==> config.mk <==
export PLATFORM = asap7
export DESIGN_NAME = z88_mem_arbiter
export DESIGN_NICKNAME = d
export VERILOG_FILES = /design/src/rtl/z88_mem_pkg.sv /design/src/rtl/z88_mem_rr2.sv /design/src/rtl/z88_mem_arbiter.sv
export SDC_FILE = /design/constraint.sdc
export NUM_CORES = 1
export LEC_CHECK = 0
export ABC_CLOCK_PERIOD_IN_PS = 437
export BUFFER_PORTS_ARGS = -buffer_cell BUFx4_ASAP7_75t_R
export CAP_MARGIN = 20
export CELL_PAD_IN_SITES_DETAIL_PLACEMENT = 0
export CELL_PAD_IN_SITES_GLOBAL_PLACEMENT = 2
export CORE_MARGIN = 1.2
export CORE_UTILIZATION = 30
export CORNER = WC
export CTS_CLUSTER_SIZE = 10
export DETAILED_ROUTE_END_ITERATION = 8
export PLACE_DENSITY = 0.76
export SLEW_MARGIN = 20
export SYNTH_ARGS = -nofsm -noshare
export SYNTH_HDL_FRONTEND = slang
export SYNTH_SLANG_ARGS = --single-unit
==> constraint.sdc <==
# times in ps, capacitances in fF
create_clock -name clk -period 437 [get_ports clk]
set_clock_uncertainty 5 [all_clocks]
set_input_delay 87.4 -clock clk [delete_from_list [all_inputs] [get_ports clk]]
set_output_delay 87.4 -clock clk [all_outputs]
set_load 1 [all_outputs]
==> src/rtl/z88_mem_pkg.sv <==
// z88_mem_pkg: shared types and constants for the slot-0 memory arbiter
package z88_mem_pkg;
  typedef enum logic [1:0] {IDLE, SETUP, STROBE, DONE} state_e;
  localparam logic PORT_CPU = 1'b0;
  localparam logic PORT_LCD = 1'b1;
  localparam int RAM_SEL_BIT = 19;
endpackage

==> src/rtl/z88_mem_rr2.sv <==
// z88_mem_rr2: two-way round-robin picker, lone requester wins, ties go to the port not served last
module z88_mem_rr2
  import z88_mem_pkg::*;
(
  input  logic [1:0] req_i,
  input  logic       last_grant_i,
  output logic       grant_o,
  output logic       valid_o
);
  // pick the winner index and flag whether anyone is asking
  always_comb begin
    valid_o = |req_i;
    grant_o = &req_i ? ~last_grant_i : (req_i[PORT_LCD] ? PORT_LCD : PORT_CPU);
  end
endmodule

==> src/rtl/z88_mem_arbiter.sv <==
// z88_mem_arbiter: arbitrates CPU and LCD ports onto the slot-0 ROM/RAM bus and sequences the strobes
module z88_mem_arbiter
  import z88_mem_pkg::*;
#(
  parameter int AW          = RAM_SEL_BIT,
  parameter int WAIT_CYCLES = 2
) (
  input  logic          clk,
  input  logic          reset,
  input  logic          cpu_req,
  input  logic          cpu_we,
  input  logic [AW:0]   cpu_addr,
  input  logic [7:0]    cpu_wdata,
  output logic          cpu_ack,
  output logic [7:0]    cpu_rdata,
  input  logic          lcd_req,
  input  logic          lcd_we,
  input  logic [AW:0]   lcd_addr,
  input  logic [7:0]    lcd_wdata,
  output logic          lcd_ack,
  output logic [7:0]    lcd_rdata,
  output logic [AW-1:0] mem_a,
  output logic [7:0]    mem_di,
  input  logic [7:0]    mem_do,
  output logic          ram_ce_n,
  output logic          rom_ce_n,
  output logic          mem_oe_n,
  output logic          mem_we_n
);
  if (WAIT_CYCLES < 1 || WAIT_CYCLES > 7) begin : g_bad_wait
    $error("WAIT_CYCLES must lie in 1..7");
  end

  localparam logic [2:0] CNT_INIT = 3'(WAIT_CYCLES - 1);

  state_e      state_q, state_d;
  logic [2:0]  cnt_q, cnt_d;
  logic        last_q, last_d;
  logic        win_q, win_d;
  logic        we_q, we_d;
  logic [AW:0] addr_q, addr_d;
  logic [7:0]  wdata_q, wdata_d;
  logic [7:0]  cpu_rdata_q, cpu_rdata_d;
  logic [7:0]  lcd_rdata_q, lcd_rdata_d;
  logic        cpu_ack_q, cpu_ack_d;
  logic        lcd_ack_q, lcd_ack_d;
  logic        ram_ce_n_q, ram_ce_n_d;
  logic        rom_ce_n_q, rom_ce_n_d;
  logic        oe_n_q, oe_n_d;
  logic        we_n_q, we_n_d;
  logic        busy_d;
  logic        grant;
  logic        valid;

  z88_mem_rr2 u_rr (
    .req_i        ({lcd_req, cpu_req}),
    .last_grant_i (last_q),
    .grant_o      (grant),
    .valid_o      (valid)
  );

  // next state, command latch, read capture, and next values of every registered pin
  always_comb begin
    state_d     = state_q;
    cnt_d       = cnt_q;
    last_d      = last_q;
    win_d       = win_q;
    we_d        = we_q;
    addr_d      = addr_q;
    wdata_d     = wdata_q;
    cpu_rdata_d = cpu_rdata_q;
    lcd_rdata_d = lcd_rdata_q;
    case (state_q)
      IDLE: if (valid) begin
        state_d = SETUP;
        win_d   = grant;
        last_d  = grant;
        we_d    = grant ? lcd_we : cpu_we;
        addr_d  = grant ? lcd_addr : cpu_addr;
        wdata_d = grant ? lcd_wdata : cpu_wdata;
      end
      SETUP: begin
        state_d = STROBE;
        cnt_d   = CNT_INIT;
      end
      STROBE: if (cnt_q == 3'd0) begin
        state_d     = DONE;
        cpu_rdata_d = (!we_q && win_q == PORT_CPU) ? mem_do : cpu_rdata_q;
        lcd_rdata_d = (!we_q && win_q == PORT_LCD) ? mem_do : lcd_rdata_q;
      end else begin
        cnt_d = cnt_q - 3'd1;
      end
      default: state_d = IDLE;
    endcase
    busy_d     = state_d == SETUP || state_d == STROBE;
    ram_ce_n_d = !(busy_d && addr_d[AW]);
    rom_ce_n_d = !(busy_d && !addr_d[AW] && !we_d);
    oe_n_d     = !(state_d == STROBE && !we_d);
    we_n_d     = !(state_d == STROBE && we_d && addr_d[AW]);
    cpu_ack_d  = state_d == DONE && win_d == PORT_CPU;
    lcd_ack_d  = state_d == DONE && win_d == PORT_LCD;
  end

  // state and pin registers; reset parks the bus with every strobe high
  always_ff @(posedge clk or posedge reset) begin
    if (reset) begin
      state_q     <= IDLE;
      cnt_q       <= 3'd0;
      last_q      <= PORT_LCD;
      win_q       <= PORT_CPU;
      we_q        <= 1'b0;
      addr_q      <= '0;
      wdata_q     <= 8'h00;
      cpu_rdata_q <= 8'h00;
      lcd_rdata_q <= 8'h00;
      cpu_ack_q   <= 1'b0;
      lcd_ack_q   <= 1'b0;
      ram_ce_n_q  <= 1'b1;
      rom_ce_n_q  <= 1'b1;
      oe_n_q      <= 1'b1;
      we_n_q      <= 1'b1;
    end else begin
      state_q     <= state_d;
      cnt_q       <= cnt_d;
      last_q      <= last_d;
      win_q       <= win_d;
      we_q        <= we_d;
      addr_q      <= addr_d;
      wdata_q     <= wdata_d;
      cpu_rdata_q <= cpu_rdata_d;
      lcd_rdata_q <= lcd_rdata_d;
      cpu_ack_q   <= cpu_ack_d;
      lcd_ack_q   <= lcd_ack_d;
      ram_ce_n_q  <= ram_ce_n_d;
      rom_ce_n_q  <= rom_ce_n_d;
      oe_n_q      <= oe_n_d;
      we_n_q      <= we_n_d;
    end
  end

  assign mem_a     = addr_q[AW-1:0];
  assign mem_di    = wdata_q;
  assign cpu_ack   = cpu_ack_q;
  assign lcd_ack   = lcd_ack_q;
  assign cpu_rdata = cpu_rdata_q;
  assign lcd_rdata = lcd_rdata_q;
  assign ram_ce_n  = ram_ce_n_q;
  assign rom_ce_n  = rom_ce_n_q;
  assign mem_oe_n  = oe_n_q;
  assign mem_we_n  = we_n_q;
endmodule

==> summary.json, run 1 <==
{
  "status": "completed",
  "global_route.overflow_total": 0,
  "tightestPinTransition_ps": 180.3,
  "instances_no_fill": 593,
  "path_max_fanout": 16,
  "setup_viol": 0,
  "drt-initial-drc-count": 124,
  "share_comb_of_total_power": 0.506,
  "worst_hold_slack_ps": 38.58,
  "ir_worst_vdd_mv": 2.729,
  "fraction_of_layout_instances_using_a_drive_strength_above_1": 0.4592,
  "cts.sinks": 58,
  "yosys.cell_types.count": 31,
  "floorplan.core_area_sq_um": 151.6,
  "syn_area_per_cell_sq_um": 0.1364,
  "power_frac_seq": 0.358,
  "cts_buffers": 9,
  "die_area_sq_um": 222.8,
  "mostFrequentLayoutCells": "BUFx4 (127), INVx1 (58), DFFASRHQNx1 (58), TIEHIx1 (58), NAND2x1 (47)",
  "floorplan.die.width_microns": 14.93,
  "report.final.hold_viol_count": 0,
  "number_of_max_capacitance_violations_reported": 0,
  "switching_fraction": 0.3207,
  "detailroute.wirelength.m3_microns": 461,
  "timing.max_slew.rel_slack": 0.4367,
  "vias_in_the_first_global_route": 3434,
  "nNetsFinal": 569,
  "ys_async_sr_fraction": 1.000,
  "min_path_type": "in2reg",
  "rsz0062_at_grt": "no",
  "synth_area_sq_um": 47.06,
  "powerDensity_nw_per_um2": 11510,
  "clock_power_share": 0.136,
  "max-clock-path-buffers": 2,
  "wirelength_microns": 1041,
  "count_of_h_tree_levels_built_during_cts": 3,
  "ff_latch_area_sq_um": 21.99,
  "critical_path.reg2reg.startpoint": "cnt_q[1]",
  "clk-insertion-delay-late_ps": 86,
  "crit_start": "cnt_q[1]",
  "syn_to_final_growth_pct": 34.17,
  "cts_tree": "done",
  "ys.warnings.count": 1,
  "design.portCount": 119,
  "synth-seq-cells": 58,
  "timing.hold.worst.start": "mem_do[6]",
  "drtPass1Iterations": 4,
  "hpwlAfterDp_microns": 806.1,
  "cts_resized": 0,
  "routed_via_density": 5.831,
  "initial_core_util": 0.3105,
  "sequential_fraction_of_the_synthesis_area": 0.4672,
  "cts_clk_pin_slew_worst_paths_ps": 30,
  "mostFrequentLayoutCell": "BUFx4",
  "ys_dominant_reg_cell": "DFFASRHQNx1",
  "post_synth_inst_count": 345,
  "die_h_microns": 14.93,
  "worstSetupStartpointType": "flip-flop",
  "n_antenna_cell": 0,
  "gp_congestion": 0.5194,
  "track_usage": 0.05817,
  "worst_ep_arrival_time_ps": 435,
  "fin_crit_ps": 382.7,
  "cts.hold.buffers_added": 0,
  "route.layer.m2.wl_microns": 404,
  "antenna_violating_nets_remaining": 0,
  "port_buffers": 118,
  "vias": 3458,
  "cp.required_ps": 489,
  "multiInputGateArea_sq_um": 18.40,
  "layout_worst_path_cycle_share": 0.8757,
  "setup-tns-final_ps": 0,
  "setup.worst_path.end_class": "flip-flop",
  "rows": 45,
  "p_sw_uw": 233.0,
  "timing.fmax_mhz": 2613,
  "grt_max_degree": 46,
  "global_route_wire_length_before_repair_microns": 1671,
  "final.fill_count": 812,
  "worst-setup-path-type": "reg2reg",
  "power_leakage_nw": 618.7,
  "clock_tree.root_cell": "BUFx4",
  "m4_length_microns": 106,
  "remaining_drc_errors": 0,
  "routed_wire_length_per_instance_microns": 1.755,
  "internal-power_uw": 493.0,
  "cts.repair_timing.setup_buffer_count": 0,
  "finalMaxSlewViolations": 0,
  "placedCellCount": 578
}
## final cells by class
class                      instances  area share
sequential                        58      0.3482
multi-input combinational        182      0.2914
timing repair buffer             130      0.2080
inverter                          60     0.04225
tap                               90     0.04156
tie                               58     0.04018
clock buffer                      14     0.02725
clock inverter                     1    0.001154
## metrics by stage
step	utilization	total power [mW]	worst slack [ps]	cell area, sq um
6_report	0.4166	0.7266	54.32	63.15
5_1_grt	0.4166	0.7606	42.05	63.15
2_1_floorplan	-	0.5379	56.07	49.57
3_5_place_dp	0.4048	0.6353	58.10	61.35
3_3_place_gp	0.4048	0.6334	65.53	61.35
4_1_cts	0.4166	0.7351	53.93	63.15
## critical path, stage by stage, from the launching register on
cell and delay [ps]:
DFFASRHQNx1 122, NAND3x2 35, OR5x1 77, BUFx3 53, NAND2x1 26, OA21x2 35
## power groups by stage
stage                     sequential, mW  combinational, mW  clock [mW]
final                              0.260              0.367      0.0990
after global placement             0.262              0.371           0
after floorplan                    0.255              0.283           0
after CTS                          0.260              0.373       0.101
after global routing               0.264              0.391       0.106
after detailed placement           0.263              0.372           0
## sequential cells by signal (all words and copies together), names as in the netlist
register,count
addr_q,20
cnt_q,3
cpu_ack,1
cpu_rdata,8
last_q,1
lcd_ack,1
lcd_rdata,8
mem_di,8
mem_oe_n,1
mem_we_n,1
ram_ce_n,1
rom_ce_n,1
state_q,2
we_q,1
win_q,1
## worst paths after layout
| kind | slack, ps | depth (start not counted) | to |
|---|---|---|---|
| worst max-delay path | 54 | 5 | cpu_rdata[0] |
| max in group asynchronous | 257 | 3 | addr_q[11] |
| worst min-delay path | 39 | 2 | cpu_rdata[6] |
| worst min register to register | 98 | 2 | addr_q[0] |
| min in group asynchronous | 48 | 2 | addr_q[19] |
| worst max register to register | 54 | 5 | cpu_rdata[0] |
## per-layer routing
metal	track usage	share of wire	vias to the layer above
M1	-	-	1348
M2	0.1219	0.39	1864
M3	0.1027	0.44	180
M4	0.03338	0.10	66
M5	0.03041	0.066	0
M6	0	0	0
M7	0	0	-
## cells in the mapped netlist (2+ instances only)
library cell  number  share of area
AND2x2             5         0.0093
BUFx3              2         0.0037
OR5x1              2         0.0050
OAI21x1            2         0.0050
NAND2x1           47          0.087
BUFx12f            3          0.017
AO221x1            2         0.0062
OA211x2           28          0.069
OA21x2            46           0.10
BUFx6f             2         0.0062
AO21x1            31          0.058
OR3x1              4         0.0074
INVx1             59          0.055
BUFx2             36          0.056
DFFASRHQNx1       58           0.47
NOR2x1             2         0.0037
AND3x1             2         0.0037
## kinds of logic after synthesis
| family | after synthesis | share of synthesized area |
|---|---|---|
| AO/OA/AOI/OAI | 114 | 0.2543 |
| buffers and inverters | 104 | 0.1410 |
| AND/OR/NAND/NOR | 66 | 0.1301 |
| flip-flops | 58 | 0.4672 |
| XOR/XNOR | 1 | 0.003717 |
| adder cells (fa/ha/maj) | 1 | 0.002788 |
| other | 1 | 0.0009294 |
(Power assumes the default switching activity.)
==> run 2: changes to the inputs <==
Settings changed: CTS_BUF_LIST set to BUFx2_ASAP7_75t_R BUFx4_ASAP7_75t_R BUFx8_ASAP7_75t_R.
==> run 2 against run 1 <==
  * Final area fell by 0.23%
  * Utilization shrank 0.096 points
  * Routed wire length decreased by 0.38%
  * Die area unchanged
  * Final cell count unchanged
  * Clock power down 7.5%
  * First-iteration DRC count increased by 4.8%
  * Critical path depth unchanged
  * Count of clock-buffer cells in the layout shrank 1
  * Non-clock buffer count stayed put
  * Via count about the same
  * Sequential share of layout area rose by 0.081 points
  * Critical path type unchanged
  * Highest routed layer unchanged
==> summary.json, run 2 (same netlist as run 1, synthesis figures left out) <==
{
  "instances_no_fill": {"value": 593, "change": "unchanged"},
  "cts.repair_timing.setup_buffer_count": {"value": 0, "change": "unchanged"},
  "max_reg_flops": {"value": 20, "change": "unchanged"},
  "wirelength": {"value": 1037, "unit": "microns", "change": "was 1041 microns"},
  "max_stage_delay": {"value": 121, "unit": "ps", "change": "was 122 ps"},
  "cts.sinks": {"value": 58, "change": "unchanged"},
  "mostFrequentLayoutCell": {"value": "BUFx4", "change": "unchanged"},
  "worst_hold_slack": {"value": 39.00, "unit": "ps", "change": "was 38.58 ps"},
  "top_register": {"value": "addr_q", "change": "unchanged"},
  "gp_congestion": {"value": 0.5194, "change": "unchanged"},
  "fraction_of_layout_instances_using_a_drive_strength_above_1": {"value": 0.4592, "change": "unchanged"},
  "grt_max_degree": {"value": 46, "change": "unchanged"},
  "setup_viol": {"value": 0, "change": "unchanged"},
  "syn_to_final_growth": {"value": 33.86, "unit": "%", "change": "was 34.17%"},
  "count_of_h_tree_levels_built_during_cts": {"value": 3, "change": "unchanged"},
  "drt-initial-drc-count": {"value": 130, "change": "was 124"},
  "critical_path.n_buffers_inverters": {"value": 1, "change": "unchanged"},
  "cts.hold.buffers_added": {"value": 0, "change": "unchanged"},
  "routed_wire_length_per_instance": {"value": 1.749, "unit": "microns", "change": "was 1.755 microns"},
  "cts_tree": {"value": "done", "change": "unchanged"},
  "max-clock-path-buffers": {"value": 2, "change": "unchanged"},
  "cp.required": {"value": 488, "unit": "ps", "change": "was 489 ps"},
  "n_antenna_cell": {"value": 0, "change": "unchanged"},
  "antenna_violating_nets_remaining": {"value": 0, "change": "unchanged"},
  "global_route_wire_length_before_repair": {"value": 1671, "unit": "microns", "change": "unchanged"},
  "powerDensity": {"value": 11410, "unit": "nW/um^2", "change": "was 11510 nW/um^2"},
  "worst-setup-path-type": {"value": "reg2reg", "change": "unchanged"},
  "cts_clk_pin_slew_worst_paths": {"value": 30, "unit": "ps", "change": "about the same"},
  "cts_buffers": {"value": 9, "change": "unchanged"},
  "cts_resized": {"value": 0, "change": "unchanged"},
  "worst_ep_arrival_time": {"value": 434, "unit": "ps", "change": "was 435 ps"},
  "remaining_drc_errors": {"value": 0, "change": "unchanged"},
  "setup-tns-final": {"value": 0, "unit": "ps", "change": "unchanged"},
  "status": {"value": "completed", "change": "unchanged"},
  "global_route.overflow_total": {"value": 0, "change": "unchanged"},
  "path_cells": {"value": "NAND3x2, OR5x1, BUFx3, NAND2x1, OA21x2", "change": "unchanged"},
  "power_leakage": {"value": 615.2, "unit": "nW", "change": "was 618.7 nW"},
  "vias_in_the_first_global_route": {"value": 3422, "change": "was 3434"},
  "rsz0062_at_grt": {"value": "no", "change": "unchanged"},
  "ir_worst_vdd": {"value": 2.737, "unit": "mV", "change": "was 2.729 mV"},
  "die_h": {"value": 14.93, "unit": "microns", "change": "unchanged"},
  "die_area": {"value": 222.8, "unit": "sq um", "change": "unchanged"},
  "tightestPinTransition": {"value": 180.9, "unit": "ps", "change": "was 180.3 ps"},
  "clock_tree.root_cell": {"value": "BUFx4", "change": "unchanged"},
  "crit_family": {"value": "simple AND/OR/NAND/NOR gates", "change": "unchanged"},
  "placedCellCount": {"value": 578, "change": "unchanged"},
  "mostFrequentLayoutCells": {"value": "BUFx4 (127), INVx1 (58), DFFASRHQNx1 (58), TIEHIx1 (58), NAND2x1 (47)", "change": "unchanged"},
  "floorplan.die.width": {"value": 14.93, "unit": "microns", "change": "unchanged"},
  "track_usage": {"value": 0.05799, "change": "was 0.05817"},
  "worstSetupStartpointType": {"value": "flip-flop", "change": "unchanged"},
  "min_path_type": {"value": "in2reg", "change": "unchanged"},
  "setup.worst_path.end_class": {"value": "flip-flop", "change": "unchanged"},
  "path_max_fanout": {"value": 16, "change": "unchanged"},
  "clk-insertion-delay-late": {"value": 86, "unit": "ps", "change": "about the same"},
  "report.final.hold_viol_count": {"value": 0, "change": "unchanged"},
  "initial_core_util": {"value": 0.3105, "change": "unchanged"},
  "vias": {"value": 3457, "change": "was 3458"},
  "timing.fmax": {"value": 2610, "unit": "MHz", "change": "was 2613 MHz"},
  "layout_worst_path_cycle_share": {"value": 0.8769, "change": "was 0.8757"},
  "port_buffers": {"value": 118, "change": "unchanged"},
  "number_of_max_capacitance_violations_reported": {"value": 0, "change": "unchanged"},
  "cpMaxStageDelayCell": {"value": "DFFASRHQNx1", "change": "unchanged"},
  "worst-r2r-setup-slack": {"value": 54, "unit": "ps", "change": "about the same"},
  "design.portCount": {"value": 119, "change": "unchanged"},
  "timing.max_slew.rel_slack": {"value": 0.4348, "change": "was 0.4367"},
  "hpwlAfterDp": {"value": 806.1, "unit": "microns", "change": "unchanged"},
  "finalMaxSlewViolations": {"value": 0, "change": "unchanged"},
  "routed_via_density": {"value": 5.830, "change": "was 5.831"},
  "nNetsFinal": {"value": 569, "change": "unchanged"},
  "fin_crit": {"value": 383.2, "unit": "ps", "change": "was 382.7 ps"},
  "drtPass1Iterations": {"value": 4, "change": "unchanged"},
  "rows": {"value": 45, "change": "unchanged"},
  "floorplan.core_area": {"value": 151.6, "unit": "sq um", "change": "unchanged"}
}
run 2: worst paths after layout:
kind,startpoint,end,depth (start not counted)
hold / removal,mem_do[6],cpu_rdata[6],2
hold reg to reg,addr_q[0],addr_q[0],2
max in group asynchronous,reset,addr_q[11],3
setup / recovery,cnt_q[1],lcd_rdata[1],5
setup reg to reg,cnt_q[1],lcd_rdata[1],5
min in group asynchronous,reset,addr_q[19],2
run 2: metrics by stage:
| stage | cell area [sq um] | total power [mW] | util | setup WS [ps] |
|---|---|---|---|---|
| after CTS | 63.00 | 0.7278 | 0.4157 | 53.73 |
| final | 63.00 | 0.7191 | 0.4157 | 53.81 |
| after global placement | 61.35 | 0.6334 | 0.4048 | 65.53 |
| after global routing | 63.00 | 0.7535 | 0.4157 | 42.01 |
| after detailed placement | 61.35 | 0.6353 | 0.4048 | 58.10 |
| after floorplan | 49.57 | 0.5379 | - | 56.07 |
run 2: worst register-to-register path, stage by stage (launching register included):
cell	delay [ps]
DFFASRHQNx1	121
NAND3x2	35
OR5x1	77
BUFx3	53
NAND2x1	28
OA21x2	34
run 2: final cells by class:
type                            instances  area (sq um)
Sequential cell                        58         21.99
Clock inverter                          2        0.1312
Clock buffer                           13         1.516
Tap cell                               90         2.624
Timing Repair Buffer                  130         13.14
Inverter                               60         2.668
Multi-Input combinational cell        182         18.40
Tie cell                               58         2.537
Fill cell                             809         88.56
run 2: power breakdown:
part | leakage, nW | switching, mW | total (mW) | internal (mW)
Sequential | 149 | 0.0436 | 0.260 | 0.216
Clock | 27.5 | 0.0418 | 0.0916 | 0.0497
Combinational | 439 | 0.147 | 0.367 | 0.220
Total | 615 | 0.233 | 0.719 | 0.486
run 2: metal layers:
| layer | routed length [microns] | track usage |
|---|---|---|
| M2 | 404 | 0.1231 |
| M3 | 456 | 0.1017 |
| M4 | 107 | 0.03338 |
| M5 | 68 | 0.02932 |
| M6 | 0 | 0 |
| M7 | 0 | 0 |
